## config.mk

```make
export PLATFORM = ihp-sg13g2
export DESIGN_NAME = pipelined_carry_select_adder
export DESIGN_NICKNAME = d
export VERILOG_FILES = /design/src/rtl/pipelined_carry_select_adder_pkg.sv /design/src/rtl/pipelined_carry_select_adder_block.sv /design/src/rtl/pipelined_carry_select_adder.sv
export SDC_FILE = /design/constraint.sdc
export NUM_CORES = 1
export LEC_CHECK = 0
export ABC_CLOCK_PERIOD_IN_PS = 2400
export BUFFER_PORTS_ARGS = -buffer_cell sg13g2_buf_4
export CAP_MARGIN = 10
export CORE_MARGIN = 20
export CORE_UTILIZATION = 54
export CTS_CLUSTER_DIAMETER = 50
export DETAILED_ROUTE_END_ITERATION = 7
export GPL_ROUTABILITY_DRIVEN = 0
export PLACE_DENSITY_LB_ADDON = 0.15
export SYNTH_ARGS = -nofsm -noshare
export SYNTH_HDL_FRONTEND = slang
export SYNTH_SLANG_ARGS = --single-unit
```

## constraint.sdc

```tcl
create_clock -name clk -period 2.4 [get_ports clk]
set_input_delay 0.36 -clock clk [delete_from_list [all_inputs] [get_ports clk]]
set_output_delay 0.36 -clock clk [all_outputs]
set_load 0.03 [all_outputs]
```

## src/rtl/pipelined_carry_select_adder_pkg.sv

```systemverilog
// Shared helpers for the pipelined carry-select adder: stage count and geometry check.
package pipelined_carry_select_adder_pkg;

  // Number of BLOCK-bit segments (and therefore pipeline stages) for a given width.
  function automatic int nb(input int width, input int block);
    return (block > 0) ? (width / block) : 1;
  endfunction

  function automatic bit width_ok(input int width, input int block);
    return (block > 0) && (width >= block) && ((width % block) == 0);
  endfunction

endpackage

```

## src/rtl/pipelined_carry_select_adder_block.sv

```systemverilog
// One carry-select segment: both carry hypotheses are summed, the incoming carry picks one.
// With PCSA_OVF_EN defined it also reports the carry into its top bit.
module pipelined_carry_select_adder_block #(
  parameter int BLOCK = 4
) (
  input  logic [BLOCK-1:0] i_a,
  input  logic [BLOCK-1:0] i_b,
  input  logic             i_ci,
  output logic [BLOCK-1:0] o_s,
  output logic             o_co
`ifdef PCSA_OVF_EN
  ,
  output logic             o_c_top
`endif
);

  localparam logic [BLOCK:0] ONE = {{BLOCK{1'b0}}, 1'b1};

  logic [BLOCK:0] w_sum0;
  logic [BLOCK:0] w_sum1;

  assign w_sum0 = {1'b0, i_a} + {1'b0, i_b};
  assign w_sum1 = {1'b0, i_a} + {1'b0, i_b} + ONE;
  assign {o_co, o_s} = i_ci ? w_sum1 : w_sum0;

`ifdef PCSA_OVF_EN
  // The carry into the top bit falls out of the top sum bit and its two addend bits.
  assign o_c_top = o_s[BLOCK-1] ^ i_a[BLOCK-1] ^ i_b[BLOCK-1];
`endif

endmodule

```

## src/rtl/pipelined_carry_select_adder.sv

```systemverilog
// Pipelined add/subtract unit: one carry-select segment per stage, valid/ready on both sides.
// Optional signed-overflow output is enabled by defining PCSA_OVF_EN.
module pipelined_carry_select_adder
  import pipelined_carry_select_adder_pkg::*;
#(
  parameter int WIDTH = 8,
  parameter int BLOCK = 4
) (
  input  logic             clk,
  input  logic             rst_n,
  input  logic             in_valid,
  output logic             in_ready,
  input  logic [WIDTH-1:0] a,
  input  logic [WIDTH-1:0] b,
  input  logic             cin,
  input  logic             sub,
  output logic             out_valid,
  input  logic             out_ready,
  output logic [WIDTH-1:0] sum,
  output logic             cout
`ifdef PCSA_OVF_EN
  ,
  output logic             ovf
`endif
);

  localparam int NB = nb(WIDTH, BLOCK);

  typedef struct packed {
    logic             carry;
    logic [WIDTH-1:0] sum;
    logic [WIDTH-1:0] a;
    logic [WIDTH-1:0] b;
`ifdef PCSA_OVF_EN
    logic             ovf;
`endif
  } payload_t;

  if (!width_ok(WIDTH, BLOCK)) begin : g_bad_geometry
    $error("pipelined_carry_select_adder: WIDTH (%0d) must be a positive multiple of BLOCK (%0d)",
           WIDTH, BLOCK);
  end

  // Index s is the payload entering stage s; index s+1 is what stage s holds.
  payload_t [NB:0] w_pl_in;
  logic     [NB:0] w_v_in;
  logic     [NB:0] w_rdy;
  payload_t        w_head;
  logic            w_unused_tail;

  always_comb begin
    w_head       = '0;
    w_head.a     = a;
    w_head.b     = b ^ {WIDTH{sub}};
    w_head.carry = cin ^ sub;
  end

  assign w_pl_in[0] = w_head;
  assign w_v_in[0]  = in_valid;
  assign w_rdy[NB]  = out_ready;
  assign in_ready   = w_rdy[0];

  genvar gi;
  generate
    for (gi = 0; gi < NB; gi++) begin : g_stage
      payload_t         r_pl;
      logic             r_valid;
      payload_t         w_nx;
      logic [BLOCK-1:0] w_seg;
      logic             w_co;
`ifdef PCSA_OVF_EN
      logic             w_ctop;
`endif

      // A stage may take new data when empty or when its own content moves on this cycle.
      assign w_rdy[gi] = !r_valid || w_rdy[gi+1];

      pipelined_carry_select_adder_block #(.BLOCK(BLOCK)) u_seg (
        .i_a     (w_pl_in[gi].a[gi*BLOCK +: BLOCK]),
        .i_b     (w_pl_in[gi].b[gi*BLOCK +: BLOCK]),
        .i_ci    (w_pl_in[gi].carry),
        .o_s     (w_seg),
        .o_co    (w_co)
`ifdef PCSA_OVF_EN
        ,
        .o_c_top (w_ctop)
`endif
      );

      always_comb begin
        w_nx                       = w_pl_in[gi];
        w_nx.carry                 = w_co;
        w_nx.sum[gi*BLOCK +: BLOCK] = w_seg;
`ifdef PCSA_OVF_EN
        w_nx.ovf = (gi == NB - 1) ? (w_ctop ^ w_co) : w_pl_in[gi].ovf;
`endif
      end

      always_ff @(posedge clk or negedge rst_n) begin
        if (!rst_n) begin
          r_valid <= 1'b0;
          r_pl    <= '0;
        end else if (w_rdy[gi]) begin
          r_valid <= w_v_in[gi];
          if (w_v_in[gi]) begin
            r_pl <= w_nx;
          end
        end
      end

      assign w_pl_in[gi+1] = r_pl;
      assign w_v_in[gi+1]  = r_valid;
    end
  endgenerate

  assign out_valid = w_v_in[NB];
  assign sum       = w_pl_in[NB].sum;
  assign cout      = w_pl_in[NB].carry;
`ifdef PCSA_OVF_EN
  assign ovf       = w_pl_in[NB].ovf;
`endif

  // Operands are fully consumed by the last segment; nothing downstream needs them.
  assign w_unused_tail = ^{w_pl_in[NB].a, w_pl_in[NB].b};

endmodule

```

[Yosys cells after proc, flatten, opt, wreduce, memory -nomap -nowiden]
Cells that the tools add are included.
Storage, ports and cells
  register bits after elaboration: 32
  bits in latches: 0
  bits in writable memories: 0
  memory bits (read-only): 0
  input port bits: 22
  output and inout port bits: 11
  logic and storage cells: 22
  memories: 0
Cells by class
  add/subtract/negate cells: 4
  multipliers: 0
  divide/modulo/power cells: 0
  magnitude comparators: 0
  equality and inequality tests: 0
  shift operators: 0
  multiplexer cells: 2
  bitwise logic cells: 2
  reduce and logical (&&, ||, !) cells: 6
Operators with widths (number)
  $add A4 B4 Y5: 2
  $add A5 B1 Y5 const B: 2
  $mux W5: 2
  $xor A8 B8 Y8: 1
  $reduce_and A2 Y1: 2
  $logic_not A1 Y1: 2
  $logic_or A1 B1 Y1: 2
  $xor A1 B1 Y1: 1

[Depth between registers and ports, before layout]
Gate-level depths: netlist (run 1).
  depth after elaboration: 4
  mapped depth: 9
  mapped depth without buffers: 7

[Hierarchy]
Synthesis (run 1) repeated with hierarchy kept, for this count alone.
Second synthesis, totals
  cell total of the unflattened synthesis: 114
  area total of the unflattened synthesis: 2376.6 sq um
By module, submodules not included
  pipelined_carry_select_adder: instances 1, cells an instance 64, area an instance 1810.8 sq um, sequential area each 1175.7 sq um
  pipelined_carry_select_adder_block: instances 2, cells an instance 25, area an instance 282.9 sq um, sequential area each 0.0 sq um

[Worst setup path after synthesis (run 1)]
OpenSTA, ideal clock, no wires.
  kind: input-to-reg
  start: in sub
  end: reg g_stage[0].r_pl[24] (netlist name)
  library setup time: 0.131 ns
  data arrival time: 1.174 ns
  required time: 2.269 ns
  path slack: 1.096 ns
  stages on the path: 9
  buffers on the path: 2
  cell sequence: buf_16 > nor2b_2 > a22oi_1 > o21ai_1 > buf_4 > mux2_2 > a22oi_1 > a21o_1 > a22oi_1
Between the ends
  cells in the longest elaborated chain, start to end: 4
  elaborated cells between the ends (all ways): 5
  those cells by class: add/sub (2); mux (1); bitwise (2)
Ends and longest elaborated chain
  start: declaration: RTL line pipelined_carry_select_adder.sv:16  | input logic sub,
  $xor A8 B8 Y8: RTL line pipelined_carry_select_adder.sv:54  | w_head.b = b ^ {WIDTH{sub}};
  $add A4 B4 Y5: RTL line pipelined_carry_select_adder_block.sv:22, pipelined_carry_select_adder_block.sv:23
  $add A5 B1 Y5: RTL line pipelined_carry_select_adder_block.sv:23  | assign w_sum1 = {1'b0, i_a} + {1'b0, i_b} + ONE;
  $mux W5 (*): RTL line pipelined_carry_select_adder_block.sv:24  | assign {o_co, o_s} = i_ci ? w_sum1 : w_sum0;
  end signal: assignment: RTL line pipelined_carry_select_adder.sv:106  | r_pl <= w_nx;
  end: declaration: RTL line pipelined_carry_select_adder.sv:66  | payload_t r_pl;
Every way passes the cells marked *; elsewhere a longest branch is shown, timed or not.
A chain may end at the register's enable or synchronous reset.

[Final worst setup path (run 1)]
  start: in b[0]
  end: reg g_stage[0].r_pl[24] (netlist name)
Between the ends
  cells in the longest elaborated chain, start to end: 4
Ends and longest elaborated chain
  start: declaration: RTL line pipelined_carry_select_adder.sv:14  | input logic [WIDTH-1:0] b,
  $xor A8 B8 Y8 (*): RTL line pipelined_carry_select_adder.sv:54
  $add A4 B4 Y5 (*): RTL line pipelined_carry_select_adder_block.sv:22, pipelined_carry_select_adder_block.sv:23
  $add A5 B1 Y5: RTL line pipelined_carry_select_adder_block.sv:23
  $mux W5 (*): RTL line pipelined_carry_select_adder_block.sv:24
Marks and branches as above.

==> impl_metrics.json, run 1 <==
{
  "slew_violations": 0,
  "drv_fanout": 0,
  "internal_power_w": 0.0009095,
  "number_of_gates_on_the_worst_path_with_buffers_counted": 9,
  "detailedPlacementHpwl_um": 3636,
  "cp_required_ns": 2.47,
  "antenna_found_initial": 0,
  "hold_ws_ns": 0.2884,
  "worst_hold_path_type": "flop to flop",
  "ys_seq_elements": 24,
  "cts_resized": 0,
  "final_layout_size_suffix_gt1_share_pct": 19.80,
  "cap_violations": 0,
  "synthesized_net_count": 184,
  "cts.sink_count": 24,
  "cpLargestDelayFamily": "compound AO/OA/AOI/OAI gates",
  "critical_path_class": "input port to flop",
  "crit_end": "g_stage[0].r_pl[24]",
  "synth.top_cells.by_area": "sg13g2_dfrbpq_1 (43%), sg13g2_xnor2_1 (8.0%), sg13g2_mux2_1 (6.7%), sg13g2_o21ai_1 (5.4%), sg13g2_xor2_1 (4.3%)",
  "reg2reg_to": "cout",
  "post_layout_minimum_cycle_time_ns": 1.357,
  "vdd_ir_drop_max_v": 0.001892,
  "detailedRoute.firstPassIterationCount": 4,
  "worst_slack_ns": 1.043,
  "syn_area_um2": 2709,
  "start_util_pct": 56.42,
  "worst_path_largest_cell_delay_ns": 0.22,
  "cellPowerDensity_nw_per_um2": 374.8,
  "clock-skew-final_ns": 0.002255,
  "cts_inserted_buffers": 5,
  "cts_setup_buffers": 0,
  "rsz_0062_raised_after_global_routing": "false",
  "seq_power_share_pct": 59.2,
  "synth.most_common_cell": "sg13g2_dfrbpq_1",
  "drt_drc_violations_left": 0,
  "switching_part_of_the_total_pct": 23.92,
  "critical_path.endpoint_type": "flop",
  "report.final.hold_viol_count": 0,
  "grt_pass1_wl_um": 7394,
  "number_of_global_route_vias_before_repair": 1223,
  "crit_path_start_kind": "input port",
  "r2r_setup_slack_ns": 1.25,
  "cpMostUsedCell": "sg13g2_a22oi_1",
  "groute.usage.overall_pct": 5.334,
  "buffer_ports.inserted": 32,
  "setup_violations": 0,
  "antenna-diode-count": 0,
  "core_area_um2": 4801,
  "path_cells": "buf_4 > nor2b_1 > a22oi_1 > o21ai_1 > buf_1 > mux2_2 > a22oi_1 > a21o_1 > a22oi_1",
  "dieArea_um2": 12280,
  "max_freq_mhz": 736.9,
  "syn_avg_cell_area_um2": 16.72,
  "post_cts_hold_buffer_count": 0,
  "reg2reg_from": "g_stage[0].r_pl[24]",
  "dr_total_vias": 1216,
  "clk_latency_ns": 0.19,
  "number_of_instances_in_the_synthesized_netlist": 162,
  "drt-vias-per-instance": 6.020,
  "yosys.area.top_type": "sg13g2_dfrbpq_1",
  "worstRegToRegCells": 7,
  "route.detailed.wl_per_inst_um": 22.11,
  "floorplan.die.height_um": 110.8,
  "combPwrFrac_pct": 27.5,
  "grt_remaining_overflow": 0,
  "worstPathMaxFanout": 8,
  "yosysUniqueCellTypes": 29,
  "ys_seq_area_share_pct": 43.41,
  "slew_headroom_pct": 89.40,
  "synth_top_area_share_pct": 43.41,
  "startpoint": "b[0]",
  "tap_cells": 0,
  "setup_total_negative_slack_ns": 0,
  "path_buf_inv": 2,
  "io_pins": 33,
  "detail_route_antenna_nets": 0,
  "place_ws_ns": 0.8649,
  "worstMarginPinSlew_ns": 0.2657,
  "run_status": "finished clean",
  "period_share_pct": 56.54,
  "cts_tree": "done",
  "p_clk_share_pct": 13.2,
  "leakagePower_nw": 122.8,
  "netSwitchingPower_w": 0.0002860,
  "flow.area_growth_from_synthesis_pct": 17.75,
  "cts-htree-levels": 2,
  "synthesis.yosys.warnings": 1,
  "final_nets": 226,
  "crit_arrival_ns": 1.42,
  "timing.critical_path.slowest_stage_cell": "sg13g2_mux2_2",
  "commonest_cells_in_the_netlist": "sg13g2_dfrbpq_1 (24), sg13g2_o21ai_1 (16), sg13g2_xnor2_1 (15)",
  "clk_path_buf_depth": 2,
  "synth_flop_cell": "sg13g2_dfrbpq_1",
  "totalWireLength_um": 4466,
  "drt_first_iter_violations": 91,
  "clock_tree.root_cell": "sg13g2_buf_4",
  "grt_start_max_net_pins": 9,
  "floorplan.rows": 18,
  "cts.reportedPaths.clkPinSlew_ns": 0.04,
  "die_w_um": 110.8
}
## sequential cells by signal, summed over array words and instances, names as in the netlist
register / cells
cout: 1
sum: 8
g_stage.r_valid: 1
g_stage.r_pl: 13
out_valid: 1
## tightest hold or removal path, delay by kind of cell (launching register included)
| family | cells | cell delay (ns) |
|---|---|---|
| flip-flops | 1 | 0.18 |
| AND/OR/NAND/NOR | 1 | 0.04 |
| AO/OA/AOI/OAI | 1 | 0.04 |
## layout make-up
cell class,instances,area (µm²)
Multi-Input combinational cell,126,1377
Inverter,5,27.22
Fill cell,239,1611
Timing Repair Buffer,42,537.1
Sequential cell,24,1176
Clock buffer,5,72.58
## metal layers
layer | track usage, % | wire length [µm] | up-vias
Metal1 | - | - | 653
Metal2 | 15.22 | 2631 | 531
Metal3 | 7.126 | 1718 | 30
Metal4 | 0.1186 | 113 | 2
Metal5 | 0 | 2 | -
## logic make-up after synthesis
kind of cell | Yosys count | synth area share, %
multiplexers | 11 | 7.435
AO/OA/AOI/OAI | 33 | 12.05
AND/OR/NAND/NOR | 59 | 19.02
flip-flops | 24 | 43.41
buffers and inverters | 12 | 5.761
XOR/XNOR | 23 | 12.33
## power groups by stage
| stage | Sequential (W) | Combinational, W | Clock (W) |
|---|---|---|---|
| 4_1_cts | 0.000710 | 0.000334 | 0.000161 |
| 5_1_grt | 0.000716 | 0.000359 | 0.000175 |
| 6_report | 0.000708 | 0.000329 | 0.000158 |
| 2_1_floorplan | 0.000760 | 0.000157 | 0 |
| 3_5_place_dp | 0.000716 | 0.000332 | 0 |
| 3_3_place_gp | 0.000713 | 0.000327 | 0 |
## worst min path at each step
stage | start | end | slack, ns | cells after the start
after CTS | g_stage[0].r_pl[17] | g_stage[0].r_pl[17] | 0.29 | 2
final | g_stage[0].r_pl[16] | g_stage[0].r_pl[16] | 0.29 | 2
after detailed placement | g_stage[0].r_pl[17] | g_stage[0].r_pl[17] | 0.28 | 2
after global placement | g_stage[0].r_pl[17] | g_stage[0].r_pl[17] | 0.27 | 2
after global routing | g_stage[0].r_pl[17] | g_stage[0].r_pl[17] | 0.31 | 2
after floorplan | g_stage[0].r_pl[16] | g_stage[0].r_pl[16] | 0.26 | 2
## per-stage QoR
step           utilization [%]  cells  instance area [µm²]   power, W
2_1_floorplan                -    162                 2709  0.0009173
3_3_place_gp             64.93    197                 3117   0.001040
3_5_place_dp             64.93    197                 3117   0.001049
4_1_cts                  66.44    202                 3190   0.001205
5_1_grt                  66.44    202                 3190   0.001250
6_report                 66.44    202                 3190   0.001196
## cells in the final DEF (no fill, tap or decap)
cell,synthesis,routed
sg13g2_nand3_1,1,1
sg13g2_mux2_2,1,1
sg13g2_xnor2_1,15,15
sg13g2_or4_1,1,1
sg13g2_mux2_1,10,10
sg13g2_a21o_1,3,3
sg13g2_nor2b_2,1,1
sg13g2_a221oi_1,1,1
sg13g2_nand2_1,14,14
sg13g2_and3_1,3,3
sg13g2_and2_1,5,5
sg13g2_nor2_1,12,12
sg13g2_nand3b_1,1,1
sg13g2_nor3_1,6,6
sg13g2_buf_1,3,10
sg13g2_nand2b_1,8,8
sg13g2_nor4_1,1,1
sg13g2_inv_1,5,5
sg13g2_nor2b_1,3,3
sg13g2_or2_1,2,2
sg13g2_a22oi_1,6,6
sg13g2_buf_4,1,37
sg13g2_a21oi_1,7,7
sg13g2_dfrbpq_1,24,24
sg13g2_xor2_1,8,8
sg13g2_o21ai_1,16,16
sg13g2_or2_2,1,1
Power figures use the tool's default switching activity.
==> inputs of run 2 (changes only) <==
- ABC_CLOCK_PERIOD_IN_PS: 2400 -> 1300
- clock period: 2.4 -> 1.3 ns (I/O delays scaled with it)
==> impl_metrics.json, run 2 (synthesized netlist as in run 1, its figures left out) <==
{
  "run_status": "finished clean",
  "vdd_ir_drop_max_v": 0.006786,
  "buffer_ports.inserted": 32,
  "cts.reportedPaths.clkPinSlew_ns": 0.04,
  "rsz_0062_raised_after_global_routing": "false",
  "drv_fanout": 0,
  "cap_violations": 0,
  "groute.usage.overall_pct": 5.596,
  "path_buf_inv": 0,
  "cp_required_ns": 1.38,
  "drt-vias-per-instance": 5.764,
  "die_w_um": 110.8,
  "detailedPlacementHpwl_um": 3753,
  "antenna_found_initial": 0,
  "io_pins": 33,
  "hold_ws_ns": 0.1677,
  "cts_resized": 0,
  "totalWireLength_um": 4545,
  "drt_drc_violations_left": 0,
  "final_nets": 232,
  "floorplan.rows": 18,
  "critical_path.endpoint_type": "flop",
  "timing.critical_path.slowest_stage_cell": "sg13g2_dfrbpq_1",
  "slew_headroom_pct": 88.82,
  "drt_first_iter_violations": 77,
  "worstRegToRegCells": 7,
  "detail_route_antenna_nets": 0,
  "floorplan.die.height_um": 110.8,
  "tap_cells": 0,
  "period_share_pct": 88.96,
  "placedInstanceArea_um2": 3195,
  "stdcell_area_um2": 3268,
  "worstPathMaxFanout": 4,
  "slew_violations": 0,
  "most-common-layout-cells": "sg13g2_buf_4 (37), sg13g2_dfrbpq_1 (24), sg13g2_o21ai_1 (16), sg13g2_xnor2_1 (15), sg13g2_nand2_1 (14)",
  "setup_violations": 0,
  "worst_path_largest_cell_delay_ns": 0.23,
  "cellPowerDensity_nw_per_um2": 683.2,
  "clock_tree.root_cell": "sg13g2_buf_4",
  "grt_pass1_wl_um": 7646,
  "critical_path_class": "flop to flop",
  "dieArea_um2": 12280,
  "whs_path_depth": 2,
  "cpLargestDelayFamily": "compound AO/OA/AOI/OAI gates",
  "post_layout_minimum_cycle_time_ns": 1.157,
  "leakagePower_nw": 121.2,
  "regMostFlops": "g_stage.r_pl",
  "dr_total_vias": 1199,
  "reg2reg_to": "cout",
  "grt_start_max_net_pins": 9,
  "cts_tree": "done",
  "cts-htree-levels": 2,
  "largest_register_ffs": 13,
  "worstMarginPinSlew_ns": 0.2802,
  "max_freq_mhz": 864.7,
  "clk_latency_ns": 0.19,
  "crit_arrival_ns": 1.23,
  "crit_path_start_kind": "flop",
  "post_cts_hold_buffer_count": 0,
  "cts_setup_buffers": 0,
  "route.detailed.wl_per_inst_um": 21.85,
  "leading_cell_type_in_the_layout_fill_and_taps_excluded": "sg13g2_buf_4",
  "detailedRoute.firstPassIterationCount": 4,
  "report.final.hold_viol_count": 0,
  "cts_inserted_buffers": 5,
  "clock-skew-final_ns": 0.002534,
  "r2r_setup_slack_ns": 0.14,
  "flow.area_growth_from_synthesis_pct": 20.63,
  "grt_remaining_overflow": 0,
  "final_layout_size_suffix_gt1_share_pct": 20.67,
  "reg2reg_from": "g_stage[0].r_pl[24]",
  "start_util_pct": 56.42,
  "timing.hold.worst.start": "in_valid",
  "filler_cell_count": 228,
  "path_cells": "o21ai_1 > a21oi_1 > nor3_1 > o21ai_1 > a21oi_1 > nor3_1 > a21o_1",
  "clk_path_buf_depth": 2,
  "cts.sink_count": 24,
  "antenna-diode-count": 0,
  "core_area_um2": 4801,
  "hold_path_end": "g_stage[0].r_valid",
  "setup_total_negative_slack_ns": 0,
  "worst_hold_path_type": "input port to flop",
  "number_of_global_route_vias_before_repair": 1228
}
## run 2: cell types whose count changed in the layout (fill, tap and decap cells not counted), sizes merged
cell	delta
buf	+6
## run 2: metal layers
| metal | vias up | track usage, % | wire length [µm] |
|---|---|---|---|
| Metal5 | - | 0 | 0 |
| Metal4 | 0 | 0.1581 | 163 |
| Metal3 | 35 | 7.830 | 1770 |
| Metal2 | 502 | 15.45 | 2611 |
| Metal1 | 662 | - | - |
## run 2: layout make-up
class	instances	area, µm²	share of cell area, %
inverters	5	27.22	0.8329
flip-flops and latches	24	1176	35.98
repair buffers	48	615.1	18.82
multi-input cells	126	1377	42.14
clock buffers	5	72.58	2.221
## run 2: per-stage QoR
step           utilization, %  setup slack [ns]  instances  total power (W)
2_1_floorplan               -           0.07175        162         0.001694
3_3_place_gp            66.55           0.06089        203         0.001935
3_5_place_dp            66.55           0.01015        203         0.001958
4_1_cts                 68.07            0.1513        208         0.002248
5_1_grt                 68.07           0.06777        208         0.002339
6_report                68.07            0.1435        208         0.002233
## run 2: worst max-delay path by stage
stage                         from                   to  cells past startpoint  slack [ns]
6_report       g_stage[0].r_pl[24]                 cout                      7        0.14
5_1_grt        g_stage[0].r_pl[12]                 cout                      7        0.07
3_5_place_dp                   sub  g_stage[0].r_pl[18]                      8        0.01
2_1_floorplan            out_valid  g_stage[0].r_pl[12]                      4        0.07
4_1_cts        g_stage[0].r_pl[24]                 cout                      7        0.15
3_3_place_gp                  b[0]  g_stage[0].r_pl[24]                      9        0.06
## run 2: report_power, final
group | internal [W] | switching, W
logic | 0.000320 | 0.000312
registers | 0.00123 | 0.0000769
clock network | 0.000142 | 0.000151
total | 0.00169 | 0.000540
==> inputs of run 3 (changes only) <==
- CTS_BUF_LIST: not set -> sg13g2_buf_4 sg13g2_buf_8 sg13g2_buf_16
- RECOVER_POWER: not set -> 50
==> impl_metrics.json, run 3 (synthesized netlist as in run 1, its figures left out) <==
{
  "run_status": "finished clean",
  "floorplan.die.height_um": 110.8,
  "antenna-diode-count": 0,
  "drt_first_iter_violations": 76,
  "totalWireLength_um": 4548,
  "grt_start_max_net_pins": 9,
  "start_util_pct": 56.42,
  "leading_cell_type_in_the_layout_fill_and_taps_excluded": "sg13g2_buf_4",
  "final_nets": 232,
  "route.detailed.wl_per_inst_um": 21.87,
  "cts_setup_buffers": 0,
  "clk_path_buf_depth": 2,
  "report.final.hold_viol_count": 0,
  "crit_path_start_kind": "flop",
  "die_w_um": 110.8,
  "core_area_um2": 4801,
  "post_layout_minimum_cycle_time_ns": 1.157,
  "flow.area_growth_from_synthesis_pct": 19.56,
  "crit_arrival_ns": 1.23,
  "clock_tree.root_cell": "sg13g2_buf_4",
  "setup_total_negative_slack_ns": 0,
  "most-common-layout-cells": "sg13g2_buf_4 (33), sg13g2_dfrbpq_1 (24), sg13g2_buf_1 (17), sg13g2_o21ai_1 (16), sg13g2_xnor2_1 (15)",
  "dieArea_um2": 12280,
  "grt_remaining_overflow": 0,
  "clk_latency_ns": 0.19,
  "dr_total_vias": 1204,
  "grt_pass1_wl_um": 7646,
  "r2r_setup_slack_ns": 0.14,
  "detailedPlacementHpwl_um": 3753,
  "critical_path.endpoint_type": "flop",
  "period_share_pct": 89.00,
  "placed_cells": 203,
  "final_cells": 208,
  "critical_path_class": "flop to flop",
  "drv_fanout": 0,
  "cap_violations": 0,
  "reg2reg_from": "g_stage[0].r_pl[24]",
  "startpoint": "g_stage[0].r_pl[24]",
  "buffer_ports.inserted": 32,
  "largest_register_ffs": 13,
  "cts_inserted_buffers": 5,
  "cts-htree-levels": 2,
  "cts.reportedPaths.clkPinSlew_ns": 0.04,
  "final_layout_size_suffix_gt1_share_pct": 18.75,
  "post_cts_hold_buffer_count": 0,
  "antenna_found_initial": 0,
  "cts.sink_count": 24,
  "slew_violations": 0,
  "cts_resized": 0,
  "clock-skew-final_ns": 0.002622,
  "drt_drc_violations_left": 0,
  "crit_end": "cout",
  "worstRegToRegCells": 7,
  "cp_required_ns": 1.38,
  "regMostFlops": "g_stage.r_pl",
  "worst_hold_path_type": "input port to flop",
  "wirelength_metal2_um": 2612,
  "cts_tree": "done",
  "detailedRoute.firstPassIterationCount": 4,
  "cellPowerDensity_nw_per_um2": 679.9,
  "wl_metal3_um": 1768,
  "floorplan.rows": 18,
  "reg2reg_to": "cout",
  "tap_cells": 0,
  "slew_headroom_pct": 88.77,
  "leakagePower_nw": 121.8,
  "drt-vias-per-instance": 5.788,
  "groute.usage.overall_pct": 5.596,
  "number_of_global_route_vias_before_repair": 1228,
  "io_pins": 33,
  "worstMarginPinSlew_ns": 0.2816,
  "rsz_0062_raised_after_global_routing": "false",
  "routed-wl-metal4_um": 167,
  "max_freq_mhz": 864.3,
  "worstPathMaxFanout": 4,
  "detail_route_antenna_nets": 0,
  "setup_violations": 0,
  "dr.max_layer_used": "Metal4",
  "vdd_ir_drop_max_v": 0.006779
}
==> run 3: cell count changes in the layout (fill, tap and decap cells not counted) <==
cell          previous run  this run
sg13g2_buf_4            37        33
sg13g2_buf_1            13        17
==> run 3: worst min-delay path by stage <==
| stage | start | endpoint | cells past startpoint |
|---|---|---|---|
| 2_1_floorplan | g_stage[0].r_pl[16] | g_stage[0].r_pl[16] | 2 |
| 5_1_grt | in_valid | g_stage[0].r_valid | 2 |
| 3_3_place_gp | g_stage[0].r_pl[16] | g_stage[0].r_pl[16] | 2 |
| 4_1_cts | in_valid | g_stage[0].r_valid | 2 |
| 3_5_place_dp | g_stage[0].r_pl[16] | g_stage[0].r_pl[16] | 2 |
| 6_report | in_valid | g_stage[0].r_valid | 2 |
==> run 3: power breakdown <==
group          switching (W)  total [W]  internal, W
clock network       0.000150   0.000292     0.000142
logic               0.000311   0.000604     0.000293
registers          0.0000748    0.00131      0.00123
total               0.000536    0.00220      0.00167
==> run 3: per-stage QoR <==
step           util (%)  area, µm²  setup slack (ns)  hold WS (ns)  total power, W
2_1_floorplan         -       2709           0.07175        0.2621        0.001694
3_3_place_gp      66.55       3195           0.06089        0.2730        0.001935
3_5_place_dp      66.55       3195           0.01015        0.2784        0.001958
4_1_cts           68.07       3268            0.1513        0.1622        0.002248
5_1_grt           67.46       3239           0.06777        0.1621        0.002309
6_report          67.46       3239            0.1430        0.1677        0.002202
==> run 3: cell type report <==
cell class                 instances  area, µm²
fill                             232       1562
inverter                           5      27.22
sequential                        24       1176
multi-input combinational        126       1377
clock buffer                       5      72.58
timing repair buffer              48      586.1
==> run 3: critical path, stage by stage (launching register included) <==
cell and delay, ns:
sg13g2_dfrbpq_1 0.23, sg13g2_o21ai_1 0.11, sg13g2_a21oi_1 0.16, sg13g2_nor3_1 0.07
sg13g2_o21ai_1 0.17, sg13g2_a21oi_1 0.11, sg13g2_nor3_1 0.11, sg13g2_a21o_1 0.09
==> run 3: metal layers <==
layer / vias up / GRT usage [%]
Metal5: - / 0
Metal4: 0 / 0.1581
Metal3: 37 / 7.830
Metal2: 505 / 15.45
Metal1: 662 / -
